## src/rtl/fetch_unit.sv

```systemverilog
// fetch_unit: instruction fetch stage between program_counter and decode.
//   Issues one imem request at a time from pc_in, buffers returned words with their PC in a
//   small registered FIFO, and computes program_counter's next PC (redirect / PC+4 / hold).
// Latency: a response is visible on inst_* the cycle after it arrives; pc_next is combinational.
// Backpressure: no request is issued while the FIFO is full; inst_ready=0 stalls the fetch
//   stream. imem_req_valid/addr stay stable until imem_req_ready, unless a redirect intervenes.
// Ports:
//   clk, reset                     clock, asynchronous active-high reset
//   pc_in / pc_next                program_counter PC_out / PC_in
//   redirect_valid/_target         branch/jump redirect, flushes the buffer
//   imem_req_valid/_ready/_addr    request channel (one outstanding)
//   imem_rsp_valid/_data           in-order response words
//   inst_valid/_ready/_data/_pc    buffered instruction stream to decode
// Optional feature macro FETCH_MISALIGN_CHECK_EN: adds output inst_fault. A misaligned pc_in
//   produces a single faulting entry instead of a request, and fetch stalls until a redirect.
//   Without it, the request address is forced word-aligned.
module fetch_unit #(
  parameter int              XLEN       = 32,
  parameter logic [XLEN-1:0] RESET_PC   = '0,
  parameter int              FIFO_DEPTH = 2
) (
  input  logic            clk,
  input  logic            reset,
  input  logic [XLEN-1:0] pc_in,
  output logic [XLEN-1:0] pc_next,
  input  logic            redirect_valid,
  input  logic [XLEN-1:0] redirect_target,
  output logic            imem_req_valid,
  input  logic            imem_req_ready,
  output logic [XLEN-1:0] imem_req_addr,
  input  logic            imem_rsp_valid,
  input  logic [31:0]     imem_rsp_data,
  output logic            inst_valid,
  input  logic            inst_ready,
  output logic [31:0]     inst_data,
`ifdef FETCH_MISALIGN_CHECK_EN
  output logic            inst_fault,
`endif
  output logic [XLEN-1:0] inst_pc
);

  localparam int AW = (FIFO_DEPTH > 1) ? $clog2(FIFO_DEPTH) : 1;
  localparam logic [AW:0] DEPTH_C = (AW+1)'(FIFO_DEPTH);

  typedef enum logic [1:0] {
    S_REQ   = 2'd0,
    S_WAIT  = 2'd1,
    S_DRAIN = 2'd2
  } state_t;

  typedef struct packed {
    logic [XLEN-1:0] pc;
    logic [31:0]     data;
    logic            fault;
  } entry_t;

  state_t          state_q, state_d;
  entry_t          mem_q [FIFO_DEPTH];
  entry_t          mem_d [FIFO_DEPTH];
  logic [AW-1:0]   wr_ptr_q, wr_ptr_d;
  logic [AW-1:0]   rd_ptr_q, rd_ptr_d;
  logic [AW:0]     count_q, count_d;
  logic [XLEN-1:0] pc_issue_q, pc_issue_d;

  logic   fifo_full;
  logic   misalign;
  logic   req_fire;
  logic   rsp_push;
  logic   push;
  logic   push_ok;
  logic   pop;
  entry_t new_entry;

`ifdef FETCH_MISALIGN_CHECK_EN
  // Set once the fault entry has been pushed; stops further fetch until a redirect.
  logic fault_hold_q, fault_hold_d;
  logic fault_push;
`endif

  assign fifo_full = (count_q == DEPTH_C);
  assign pop       = inst_ready && (count_q != '0);

`ifdef FETCH_MISALIGN_CHECK_EN
  assign misalign   = (pc_in[1:0] != 2'b00);
  assign fault_push = (state_q == S_REQ) && misalign && !fault_hold_q && !fifo_full
                      && !redirect_valid && !reset;
`else
  assign misalign   = 1'b0;
`endif

  // reset gates the request so nothing leaves the block while held in reset.
  assign imem_req_valid = (state_q == S_REQ) && !fifo_full && !redirect_valid
                          && !misalign && !reset
`ifdef FETCH_MISALIGN_CHECK_EN
                          && !fault_hold_q
`endif
                          ;
  assign req_fire = imem_req_valid && imem_req_ready;

`ifdef FETCH_MISALIGN_CHECK_EN
  assign imem_req_addr = pc_in;
`else
  assign imem_req_addr = {pc_in[XLEN-1:2], 2'b00};
`endif

  // Next-PC select; the adder wraps naturally at 2^XLEN.
  always_comb begin
    pc_next = pc_in;
    if (reset) begin
      pc_next = RESET_PC;
    end else if (redirect_valid) begin
      pc_next = redirect_target;
    end else if (req_fire) begin
      pc_next = pc_in + XLEN'(4);
    end
  end

  // A response is only kept when it belongs to a live request: in S_WAIT and not
  // coinciding with a redirect (which makes it stale).
  assign rsp_push = (state_q == S_WAIT) && imem_rsp_valid && !redirect_valid;

`ifdef FETCH_MISALIGN_CHECK_EN
  assign push = rsp_push || fault_push;
`else
  assign push = rsp_push;
`endif
  // A full FIFO can still accept a push when the head leaves in the same cycle.
  assign push_ok = push && (!fifo_full || pop);

  always_comb begin
    state_d    = state_q;
    count_d    = count_q;
    wr_ptr_d   = wr_ptr_q;
    rd_ptr_d   = rd_ptr_q;
    pc_issue_d = pc_issue_q;
    mem_d      = mem_q;
    new_entry  = '{pc: pc_issue_q, data: imem_rsp_data, fault: 1'b0};
`ifdef FETCH_MISALIGN_CHECK_EN
    fault_hold_d = fault_hold_q;
    if (fault_push) begin
      new_entry    = '{pc: pc_in, data: 32'h0, fault: 1'b1};
      fault_hold_d = 1'b1;
    end
    if (redirect_valid) begin
      fault_hold_d = 1'b0;
    end
`endif

    if (req_fire) begin
      pc_issue_d = pc_in;
    end

    case (state_q)
      S_REQ: begin
        if (req_fire) state_d = S_WAIT;
      end
      S_WAIT: begin
        // Response wins over redirect: the request is complete, so no drain is needed.
        if (imem_rsp_valid)      state_d = S_REQ;
        else if (redirect_valid) state_d = S_DRAIN;
      end
      S_DRAIN: begin
        if (imem_rsp_valid) state_d = S_REQ;
      end
      default: state_d = S_REQ;
    endcase

    if (redirect_valid) begin
      count_d  = '0;
      wr_ptr_d = '0;
      rd_ptr_d = '0;
    end else begin
      if (push_ok) begin
        mem_d[wr_ptr_q] = new_entry;
        wr_ptr_d        = wr_ptr_q + 1'b1;
      end
      if (pop) begin
        rd_ptr_d = rd_ptr_q + 1'b1;
      end
      case ({push_ok, pop})
        2'b10:   count_d = count_q + 1'b1;
        2'b01:   count_d = count_q - 1'b1;
        default: count_d = count_q;
      endcase
    end
  end

  always_ff @(posedge clk or posedge reset) begin
    if (reset) begin
      state_q    <= S_REQ;
      count_q    <= '0;
      wr_ptr_q   <= '0;
      rd_ptr_q   <= '0;
      pc_issue_q <= '0;
      for (int i = 0; i < FIFO_DEPTH; i++) begin
        mem_q[i] <= '0;
      end
`ifdef FETCH_MISALIGN_CHECK_EN
      fault_hold_q <= 1'b0;
`endif
    end else begin
      state_q    <= state_d;
      count_q    <= count_d;
      wr_ptr_q   <= wr_ptr_d;
      rd_ptr_q   <= rd_ptr_d;
      pc_issue_q <= pc_issue_d;
      mem_q      <= mem_d;
`ifdef FETCH_MISALIGN_CHECK_EN
      fault_hold_q <= fault_hold_d;
`endif
    end
  end

  assign inst_valid = (count_q != '0);
  assign inst_data  = mem_q[rd_ptr_q].data;
  assign inst_pc    = mem_q[rd_ptr_q].pc;
`ifdef FETCH_MISALIGN_CHECK_EN
  assign inst_fault = inst_valid && mem_q[rd_ptr_q].fault;
`endif

endmodule
```

## config.mk

```make
export PLATFORM = asap7
export DESIGN_NAME = fetch_unit
export DESIGN_NICKNAME = d
export VERILOG_FILES = /design/src/rtl/fetch_unit.sv
export SDC_FILE = /design/constraint.sdc
export NUM_CORES = 1
export LEC_CHECK = 0
export BUFFER_PORTS_ARGS = -buffer_cell BUFx2_ASAP7_75t_R
export CAP_MARGIN = 5
export CORE_UTILIZATION = 50
export CORNER = WC
export DETAILED_ROUTE_END_ITERATION = 8
export PLACE_DENSITY_LB_ADDON = 0.15
export SLEW_MARGIN = 20
export SYNTH_ARGS = -nofsm -noshare
export SYNTH_HDL_FRONTEND = slang
export SYNTH_SLANG_ARGS = --single-unit
```

## constraint.sdc

```tcl
# times in ps, capacitances in fF
create_clock -name clk -period 990 [get_ports clk]
set_input_delay 49.5 -clock clk [delete_from_list [all_inputs] [get_ports clk]]
set_output_delay 49.5 -clock clk [all_outputs]
set_load 5 [all_outputs]
```

# [Word level (Yosys, flattened, before mapping)]
# Index checks and enable logic that the tools add are counted.
[totals] output_inout_bits=130 input_bits=102 regBits=168
[classes] magnitude_cmp=3 muxes=20 n_reduce_logical=20 n_bitwise=3 n_eq_ne=8 addsub=5
[ops] operator="$mux W65" count=4
[ops] operator="$bwmux W130" count=1
[ops] operator="$mux W32" count=3
[ops] operator="$demux W65 S1" count=1
[ops] operator="$add A32 B3 Y32 const B" count=1
[ops] operator="$mux W2" count=5
[ops] operator="$logic_and A1 B1 Y1" count=9
[ops] operator="$eq A2 B2 Y1 const B" count=3
[ops] operator="$pmux W2 S3" count=1
[ops] operator="$reduce_bool A2 Y1" count=3
[ops] operator="$eq A2 B1 Y1 const B" count=2
[ops] operator="$ge A2 B2 Y1 const B" count=2
[ops] operator="$mux W1" count=4
[ops] operator="$ne A2 B2 Y1 const B" count=2
[ops] operator="$not A1 Y2" count=2
[ops] operator="$pmux W2 S2" count=1
[ops] operator="$logic_not A1 Y1" count=3
[ops] operator="$ne A3 B3 Y1 const B" count=1
[ops] operator="$reduce_and A3 Y1" count=1
[ops] operator="$reduce_bool A3 Y1" count=1
[ops] operator="$add A1 B1 Y1 const B" count=2
[ops] operator="$add A2 B1 Y2 const B" count=1
[ops] operator="$logic_not A2 Y1" count=1
[ops] operator="$lt A2 B1 Y1 const B" count=1
[ops] operator="4 further kinds" count=4

# [Depth between registers and ports, before layout]
# Gate-level depths: netlist (run 1).
[logic_depth] ltp_word=9 depth_mapped=7 mapped_depth_nobuf=5

# [Worst setup path before layout (run 1)]
# Ideal clock, no wire load.
[synth_timing] path_type="input to output" startpoint="input port reset" endpoint="output port pc_next[24]" path_stages=4 setup_slack_ps=248.9 n_path_buf=1 arrival_time_ps=691.6 t_required_ps=940.5 path_cell_list="INVx1 BUFx2 OA21x2 OA21x2"
[synth_between] elab_chain_cells=6
[synth_rtl] item="start, declared" line="23" source="input logic reset,"
[synth_rtl] item="$logic_not A1 Y1 (no line)"
[synth_rtl] item="$logic_and A1 B1 Y1" line="93" source="&& !misalign && !reset"
[synth_rtl] item="$logic_and A1 B1 Y1" line="98" source="assign req_fire = imem_req_valid && imem_req_ready;"
[synth_rtl] item="$mux W32" line="113" source="end else if (req_fire) begin"
[synth_rtl] item="$mux W32" line="111" source="end else if (redirect_valid) begin"
[synth_rtl] item="$mux W32 (*)" line="109" source="if (reset) begin"
[synth_rtl] item="end, declared" line="25" source="output logic [XLEN-1:0] pc_next,"
# Mark *: on every way between the ends. The rest lies on a longest branch, timed or not.

# [Final worst setup path (run 1)]
[layout_timing] startpoint="register count_q[1]" endpoint="output port pc_next[28]"
[layout_between] elab_chain_cells=9
[layout_rtl] item="start, declared" line="62" source="logic [AW:0] count_q, count_d;"
[layout_rtl] item="start signal, assigned" line="203" source="count_q <= count_d;"
[layout_rtl] item="$eq A2 B2 Y1" line="80" source="assign fifo_full = (count_q == DEPTH_C);"
[layout_rtl] item="$logic_not A1 Y1" line="92" source="assign imem_req_valid = (state_q == S_REQ) && !fifo_full && !redirect_valid"
[layout_rtl] item="$logic_and A1 B1 Y1 (2 in a row)" line="92"
[layout_rtl] item="$logic_and A1 B1 Y1" line="93"
[layout_rtl] item="$logic_and A1 B1 Y1" line="98"
[layout_rtl] item="$mux W32" line="113"
[layout_rtl] item="$mux W32" line="111"
[layout_rtl] item="$mux W32" line="109"
# No other way between the ends.

==> results of run 1 <==
==> cells in the mapped netlist (3+ instances only) <==
| cell | number | area share |
|---|---|---|
| BUFx2 | 85 | 0.045 |
| AND3x1 | 21 | 0.013 |
| XNOR2x2 | 9 | 0.011 |
| OR4x1 | 4 | 0.0030 |
| NAND2x1 | 169 | 0.11 |
| INVx1 | 78 | 0.025 |
| OR2x2 | 34 | 0.022 |
| AND5x1 | 8 | 0.0068 |
| OA211x2 | 5 | 0.0042 |
| AO22x2 | 4 | 0.0042 |
| BUFx3 | 12 | 0.0076 |
| OR3x1 | 4 | 0.0025 |
| AO21x1 | 9 | 0.0057 |
| OAI21x1 | 5 | 0.0042 |
| AND4x2 | 3 | 0.0025 |
| AND4x1 | 20 | 0.015 |
| OA21x2 | 219 | 0.16 |
| XOR2x1 | 3 | 0.0038 |
| DFFASRHQNx1 | 166 | 0.46 |
| NAND3x1 | 3 | 0.0035 |
| AND2x2 | 44 | 0.028 |
| AOI21x1 | 40 | 0.034 |
| XOR2x2 | 12 | 0.014 |
==> metal layers <==
metal,global-route usage,up-vias,part of all wire
M7,0,-,0
M5,0.0308,0,0.036
M4,0.0468,125,0.13
M1,-,3916,-
M2,0.233,5685,0.35
M6,0,0,0
M3,0.213,656,0.48
==> cell type report <==
type,count,area share
clock inverters,9,0.00679
well taps,122,0.0205
inverters,79,0.0202
flip-flops and latches,166,0.362
multi-input cells,628,0.365
repair buffers,372,0.158
clock buffers,23,0.0255
tie cells,168,0.0423
==> final timing paths <==
path / start / end / cells after the start
max: count_q[1] / pc_next[28] / 7
min: pc_in[12] / pc_issue_q[12] / 3
max reg2reg: count_q[1] / mem_q[86] / 5
min reg2reg: mem_q[126] / mem_q[126] / 1
max in group asynchronous: reset / mem_q[3] / 4
min in group asynchronous: reset / count_q[0] / 3
==> logic make-up after synthesis <==
group / Yosys count
xor gates and xnor gates: 24
buffers and inverters: 177
other: 2
and+or+nand+nor: 313
DFF: 166
AOI/OAI and AO/OA: 291
==> power breakdown <==
group / switching (mW) / internal, mW / leakage (nW)
clock: 0.0619 / 0.0772 / 108
sequential: 0.0245 / 0.170 / 398
combinational: 0.0934 / 0.0867 / 1290
total: 0.180 / 0.334 / 1800
==> critical path, delay by kind of cell (launching register included) <==
family | cells | cell delay [ps]
AOI/OAI and AO/OA | 2 | 71
and+or+nand+nor | 2 | 147
buffers and inverters | 3 | 192
DFF | 1 | 110
==> timing repair <==
| action | CTS | global route |
|---|---|---|
| endpoints found under the setup margin | 0 | 0 |
| hold buffers | 131 | 1 |
| hold endpoints to repair | 150 | 1 |
==> registers in the layout, indices dropped and copies added, names as in the netlist <==
name,flops
mem_q,128
pc_issue_q,32
count_q,2
state_q,2
rd_ptr_q,1
wr_ptr_q,1
==> metrics by stage <==
stage	util	area [um^2]	setup slack, ps
after CTS	0.638	174	288
after global placement	0.583	159	399
final	0.639	174	289
after floorplan	-	145	249
after detailed placement	0.583	159	392
after global routing	0.639	174	261
==> summary.txt, run 1 <==
Die
  – Rows: 61
  – Initial Util: 0.505
  – Die Span X: 18.6 um
  – Number of I/O pins: 232
  – Die Ht: 18.6 um
  – Core area: 272 um^2
  – DIE AREA: 345 um^2

Place
  – Inst Count DP: 1403
  – GPL Wtd Cong: 0.568
  – # port buffers: 229
  – Hpwl dp: 2.01 mm

Yosys
  – XOR/XNOR Fraction of Synth Area: 0.0283
  – FF+latch count, synth: 166
  – Complex-gate fraction of the synthesized area: 0.226
  – Syn_area_per_cell: 0.141 um^2
  – Synth Warn #: 1
  – Cell area after synthesis: 137 um^2
  – Seq/Total Area, Yosys: 0.458
  – Main combinational cell family by area after synthesis: compound AO/OA/AOI/OAI gates
  – Post-synthesis adder-cell area fraction: 0
  – Post-synthesis cell count: 973
  – Distinct cells, synth: 35
  – Simple-Gate Fraction of Synth Area: 0.207
  – Post-synth ARST share: 1.00
  – Ys flop type: DFFASRHQNx1

Power
  – Pleak: 1800 nW
  – PwrDens: 2960 nW/um^2
  – Overall Power: 0.515 mW
  – Max rail drop VDD: 1.92 mV

Min path
  – Class of the worst hold path: in -> reg

Clock tree
  – CTS Sinks: 166
  – Post-CTS Resized: 0
  – Clock tree buffer depth: 2
  – Clock transition at path regs: 24 ps
  – TritonCTS Buffers: 17
  – CTS root buf: BUFx4
  – Htree depth: 4
  – CTS tree: built
  – Latest clock arrival within the worst-skew pair: 127 ps
  – Post-CTS Repair Setup Buffers: 0

Final layout
  – Share of cells above drive strength 1: 0.512
  – Area delta synth->final: 26.6%
  – # fillers: 1528
  – Most frequent cells in the layout: 366 x BUFx2, 219 x OA21x2, 169 x NAND2x1
  – Post-route insts no fill: 1567
  – Commonest non-fill, non-tap cell in the layout: BUFx2
  – Area occupied by multi-input gates: 63.4 um^2
  – Number of antenna repair diodes: 0
  – Storage cell area: 62.9 um^2
  – Nets: 1534

Global routing
  – Gr usage total: 0.106
  – Largest net degree at the start of global routing: 91
  – Global route overflow: 0
  – First-pass GRT wire length: 4.74 mm
  – Vias in the first global route: 9548

Timing
  – Fmax: 1.43 GHz
  – Hold slack: 6.79 ps
  – Hold Violations, Final: 0
  – RSZ-0062 raised after global routing: false
  – Setup TNS Final: 0 ps
  – Tcrit/Tclk final: 0.708
  – Final setup viols: 0
  – Rel. slew slack: 0.238
  – Final slew viol count: 0
  – Min Tclk post-route: 701 ps
  – Pin slew with the least headroom to its limit: 244 ps
  – Setup Skew: 8.10 ps

Drt
  – DRT M2 WL: 1.07 mm
  – Number of remaining DRC errors: 0
  – First DRT Iteration DRCs: 238
  – Post-route ant nets: 0
  – DRT Pass-1 Iters: 4
  – DR WL M4: 388 um
  – Post-DR wirelength/cell: 1.92 um
  – M3 WL: 1.45 mm
  – Routed vias: 10400
  – DRT Wirelength: 3.01 mm
  – Vias/cell: 6.63

Outcome
  – Status: completed

Worst setup path
  – Critical Path RT: 941 ps
  – Worst path cell trace: INVx1 -> AOI211x1 -> BUFx2 -> AND4x2 -> AND3x1 -> OA31x2 -> BUFx2
  – Critical path fanouts, max: 26
  – Crit path arrival time: 651 ps
  – CP max stage delay: 110 ps
  – Cell repeated most along the worst path: BUFx2
  – Worst setup SP type: flip-flop
  – Worst Setup Path Type: reg -> out
  – Reg2Reg Setup Slack: 369 ps
  – CP endpoint kind: output port
  – Slowest cell on crit path: DFFASRHQNx1

Job
  – Max-cap violations: 0
Power figures use the tool's default switching activity.
==> run 2, diff against run 1 <==
Clock period 990 ps to 590 ps, I/O delays scaled along.
==> summary.txt, run 2 (synthesis gave the netlist of run 1 again) <==
Outcome
  – Status: completed

Die
  – Core area: 272 um^2
  – Initial Util: 0.505
  – Number of I/O pins: 232
  – Die Span X: 18.6 um
  – Rows: 61
  – Die Ht: 18.6 um
  – DIE AREA: 345 um^2

Global routing
  – Gr usage total: 0.111
  – Largest net degree at the start of global routing: 69
  – Global route overflow: 0
  – Vias in the first global route: 10100
  – First-pass GRT wire length: 4.98 mm

Final layout
  – Share of cells above drive strength 1: 0.536
  – Commonest non-fill, non-tap cell in the layout: BUFx2
  – Core Util, Final: 0.664
  – Number of antenna repair diodes: 0
  – Max FFs per register: 128
  – Final Cell Area: 181 um^2
  – Area delta synth->final: 31.6%
  – Largest registers: mem_q: 128 flops, pc_issue_q: 32 flops
  – # fillers: 1528
  – Most frequent cells in the layout: 425 x BUFx2, 219 x OA21x2, 169 x NAND2x1
  – Top reg by flops: mem_q
  – Nets: 1606

Job
  – Max-cap violations: 0

Place
  – # port buffers: 229
  – Cell area after placement: 159 um^2
  – GPL Wtd Cong: 0.559
  – Place WS: 80.2 ps
  – Hpwl dp: 2.02 mm

Drt
  – DRT Wirelength: 3.13 mm
  – DRT Pass-1 Iters: 4
  – Post-DR wirelength/cell: 1.91 um
  – DR WL M4: 372 um
  – Vias/cell: 6.57
  – Post-route ant nets: 0
  – DRT M2 WL: 1.14 mm
  – Number of remaining DRC errors: 0
  – Max layer used: M5
  – First DRT Iteration DRCs: 232
  – Routed vias: 10800
  – M3 WL: 1.50 mm

Timing
  – Hold slack: 3.73 ps
  – Pin slew with the least headroom to its limit: 233 ps
  – Fmax: 1.71 GHz
  – Tcrit/Tclk final: 0.988
  – Setup TNS Final: 0 ps
  – RSZ-0062 raised after global routing: true
  – Rel. slew slack: 0.272
  – Final setup viols: 0
  – Min Tclk post-route: 583 ps
  – Final setup margin: 6.79 ps
  – Hold Violations, Final: 0
  – Setup Skew: 9.59 ps
  – Final slew viol count: 0

Worst setup path
  – Slowest cell on crit path: DFFASRHQNx1
  – Crit path buffers/inverters: 2
  – Critical Path RT: 561 ps
  – Worst Setup Path Type: reg -> out
  – Crit path arrival time: 554 ps
  – Worst path cell trace: NAND3x1 -> AOI211x1 -> BUFx10 -> AND4x2 -> AND3x1 -> OA31x2 -> BUFx4f
  – Critical path fanouts, max: 26
  – Worst setup SP type: flip-flop
  – CP endpoint kind: output port
  – Crit path max-delay family: simple AND/OR/NAND/NOR gates
  – CP max stage delay: 97 ps

Clock tree
  – Htree depth: 4
  – Latest clock arrival within the worst-skew pair: 127 ps
  – TritonCTS Buffers: 17
  – CTS tree: built
  – CTS root buf: BUFx4
  – CTS Sinks: 166
  – Clock transition at path regs: 27 ps
  – Clock tree buffer depth: 2

Power
  – Pleak: 1900 nW
  – Max rail drop VDD: 3.78 mV
  – PwrDens: 4830 nW/um^2

Min path
  – Class of the worst hold path: in -> reg
## run 2: worst min-delay path, cell delays in order
cell and delay, ps:
BUFx2 23, BUFx2 34, BUFx2 32, OA21x2 35
## run 2: report_power, final
part | leakage, nW | internal (mW) | switching (mW)
Sequential | 398 | 0.284 | 0.0407
Clock | 96.1 | 0.111 | 0.109
Combinational | 1400 | 0.163 | 0.163
Total | 1900 | 0.558 | 0.313
## run 2: path summary, 6_finish.rpt
kind,depth (start not counted),end,slack (ps),start
hold / removal,4,pc_issue_q[31],4,pc_in[31]
hold reg to reg,1,mem_q[107],84,mem_q[107]
setup / recovery,7,pc_next[28],7,state_q[1]
min in group asynchronous,4,mem_q[107],16,reset
max in group asynchronous,6,mem_q[19],257,reset
setup reg to reg,8,mem_q[97],44,state_q[1]
## run 2: routing by layer
metal | track usage | vias to the layer above
M6 | 0 | 0
M7 | 0 | -
M1 | - | 4059
M5 | 0.0302 | 0
M4 | 0.0490 | 142
M3 | 0.217 | 660
M2 | 0.250 | 5903
## run 2: area by class of cell
cell class	instances	area, um^2	area share
Clock buffer	18	3.57	0.0198
Clock inverter	13	2.81	0.0156
Inverter	79	3.53	0.0195
Multi-Input combinational cell	628	63.6	0.352
Sequential cell	166	62.9	0.348
Tap cell	122	3.56	0.0197
Tie cell	168	7.35	0.0407
Timing Repair Buffer	444	33.4	0.185
## run 2: per-stage QoR
stage / std cells / total power, mW
2_1_floorplan: 1139 / 0.555
3_3_place_gp: 1409 / 0.621
3_5_place_dp: 1409 / 0.623
4_1_cts: 1627 / 0.875
5_1_grt: 1638 / 0.902
6_report: 1638 / 0.872
## run 2: what timing repair did
item | in CTS | in global routing
hold buffers | 184 | 9
setup buffers | 3 | 0
setup endpoints to repair | 29 | 7
pin swaps | 1 | 1
hold endpoints to repair | 135 | 9
gates resized for setup | 5 | 9
==> run 3, diff against run 2 <==
Settings changed: ABC_AREA set to 1, CORE_UTILIZATION 50 to 40.
==> summary.txt, run 3 <==
Outcome
  – Status: finished, violations left
  – Failing checks: setup timing

Yosys
  – Area fraction of the dominant cell type after synthesis: 0.436
  – FF+latch count, synth: 166
  – Cell area after synthesis: 144 um^2
  – Ys flop type: DFFASRHQNx1
  – Most frequent cells after synthesis: 200 x AO21x1, 169 x NOR2x1, 166 x DFFASRHQNx1, 99 x INVx1, 97 x NAND2x1
  – Post-synth ARST share: 1.00
  – Seq/Total Area, Yosys: 0.436
  – Synth area leader: DFFASRHQNx1
  – Distinct cells, synth: 34
  – Most common cell in the netlist: AO21x1
  – Synth Warn #: 1
  – Syn_area_per_cell: 0.133 um^2
  – Dominant cells by area after synthesis: DFFASRHQNx1 44%, AO21x1 12%, NOR2x1 10%
  – Post-synthesis cell count: 1081

Global routing
  – Gr usage total: 0.0995
  – Vias in the first global route: 10600
  – First-pass GRT wire length: 5.58 mm
  – Largest net degree at the start of global routing: 79
  – Global route overflow: 0

Clock tree
  – Latest clock arrival within the worst-skew pair: 126 ps
  – Clock transition at path regs: 26 ps
  – Clock tree buffer depth: 2
  – CTS root buf: BUFx4
  – CTS tree: built
  – TritonCTS Buffers: 17
  – CTS Sinks: 166
  – Htree depth: 4

Final layout
  – Top reg by flops: mem_q
  – Most frequent cells in the layout: 436 x BUFx2, 200 x AO21x1, 169 x NOR2x1
  – Commonest non-fill, non-tap cell in the layout: BUFx2
  – # fillers: 2013
  – Final Cell Area: 190 um^2
  – Number of antenna repair diodes: 0
  – Largest registers: mem_q: 128 flops, pc_issue_q: 32 flops
  – Area delta synth->final: 31.6%
  – Storage cell area: 62.9 um^2
  – Core Util, Final: 0.530
  – Max FFs per register: 128
  – Area occupied by multi-input gates: 69.8 um^2
  – Share of cells above drive strength 1: 0.366
  – Nets: 1736

Timing
  – Final slew viol count: 0
  – Tcrit/Tclk final: 1.00
  – Rel. slew slack: 0.288
  – Fmax: 1.69 GHz
  – Hold Violations, Final: 0
  – Final setup margin: -0.482 ps
  – RSZ-0062 raised after global routing: true
  – Pin slew with the least headroom to its limit: 228 ps
  – Final setup viols: 2
  – Setup Skew: 9.29 ps
  – Min Tclk post-route: 590 ps

Drt
  – DRT Wirelength: 3.61 mm
  – Post-route ant nets: 0
  – Number of remaining DRC errors: 0
  – DRT Pass-1 Iters: 3
  – DR WL M4: 388 um
  – Post-DR wirelength/cell: 2.02 um
  – Routed vias: 11500
  – M3 WL: 1.70 mm
  – DRT M2 WL: 1.42 mm
  – First DRT Iteration DRCs: 298
  – Vias/cell: 6.46

Die
  – Rows: 70
  – Die Ht: 21.0 um
  – Number of I/O pins: 232
  – Die Span X: 21.0 um
  – Core area: 358 um^2
  – DIE AREA: 441 um^2
  – Initial Util: 0.403

Worst setup path
  – CP endpoint kind: output port
  – Critical Path RT: 561 ps
  – Crit path buffers/inverters: 3
  – Crit path arrival time: 561 ps
  – Slowest cell on crit path: DFFASRHQNx1
  – Worst path cell trace: INVx2 -> NAND2x2 -> NAND2x2 -> NOR3x2 -> BUFx6f -> NAND2x2 -> NOR2x1 -> NAND2x1 -> NAND2x1 -> AOI21x1 -> BUFx3
  – Levels on crit path: 11
  – CP max stage delay: 100 ps
  – Worst reg2reg path depth: 9
  – Worst Setup Path Type: reg -> out
  – Critical path fanouts, max: 5
  – Crit path max-delay family: simple AND/OR/NAND/NOR gates
  – Worst setup SP type: flip-flop
  – Cell repeated most along the worst path: NAND2x2

Power
  – Max rail drop VDD: 2.18 mV
  – PwrDens: 6130 nW/um^2
  – Overall Power: 1.16 mW
  – Pleak: 1960 nW

Min path
  – Class of the worst hold path: in -> reg
  – Worst Hold Depth: 4

Place
  – Cell area after placement: 167 um^2
  – GPL Wtd Cong: 0.552
  – Hpwl dp: 2.47 mm
  – # port buffers: 229

Job
  – Max-cap violations: 0
## run 3: path summary, 6_finish.rpt
path,from,endpoint,slack [ps]
worst max-delay path,count_q[1],pc_next[30],-0.5
worst min-delay path,pc_in[13],pc_issue_q[13],6
worst max register to register,count_q[1],mem_q[21],75
worst min register to register,pc_issue_q[26],mem_q[59],86
max in group asynchronous,reset,mem_q[79],282
min in group asynchronous,reset,pc_issue_q[30],41
## run 3: layout make-up
cell class	count	share of cell area
tie cells	168	0.0387
inverters	102	0.0243
multi-input cells	713	0.367
clock buffers	23	0.0214
flip-flops and latches	166	0.331
repair buffers	466	0.190
well taps	140	0.0215
clock inverters	9	0.00538
## run 3: per-layer routing
| metal | part of all wire | vias up | GRT usage |
|---|---|---|---|
| M1 | - | 4401 | - |
| M2 | 0.39 | 6340 | 0.237 |
| M3 | 0.47 | 686 | 0.193 |
| M4 | 0.11 | 114 | 0.0371 |
| M5 | 0.026 | 0 | 0.0216 |
| M6 | 0 | 0 | 0 |
| M7 | 0 | - | 0 |
## run 3: tightest hold or removal path: cells and delay by family
| family | cells | cell delay, ps |
|---|---|---|
| AO/OA/AOI/OAI | 1 | 32 |
| buffers and inverters | 3 | 94 |
## run 3: logic make-up after synthesis
family                 share of synthesized area
AND/OR/NAND/NOR                            0.225
AO/OA/AOI/OAI                              0.232
buffers and inverters                     0.0858
flip-flops                                 0.436
XOR/XNOR                                  0.0202
other                                   0.000606
## run 3: timing repair
| item | in CTS | in global routing |
|---|---|---|
| pin swaps | 6 | 11 |
| gates cloned | 1 | 0 |
| endpoints found under the hold margin | 109 | 17 |
| hold buffers | 181 | 17 |
| setup endpoints to repair | 30 | 23 |
| gates resized for setup | 28 | 15 |
| setup buffers | 9 | 4 |
## run 3: through the flow
step	worst slack, ps	hold WS [ps]	cells	TNS [ps]
6_report	-0.482	6.22	1787	-0.764
5_1_grt	-29.2	0.121	1787	-258
4_1_cts	-6.56	0.152	1763	-30.9
3_5_place_dp	48.8	68.6	1540	0
3_3_place_gp	55.7	68.4	1540	0
2_1_floorplan	57.4	40.1	1247	0
## run 3: power breakdown
group          internal [mW]  switching (mW)  total (mW)
sequential             0.364          0.0556       0.420
clock                  0.116           0.101       0.217
combinational          0.229           0.296       0.527
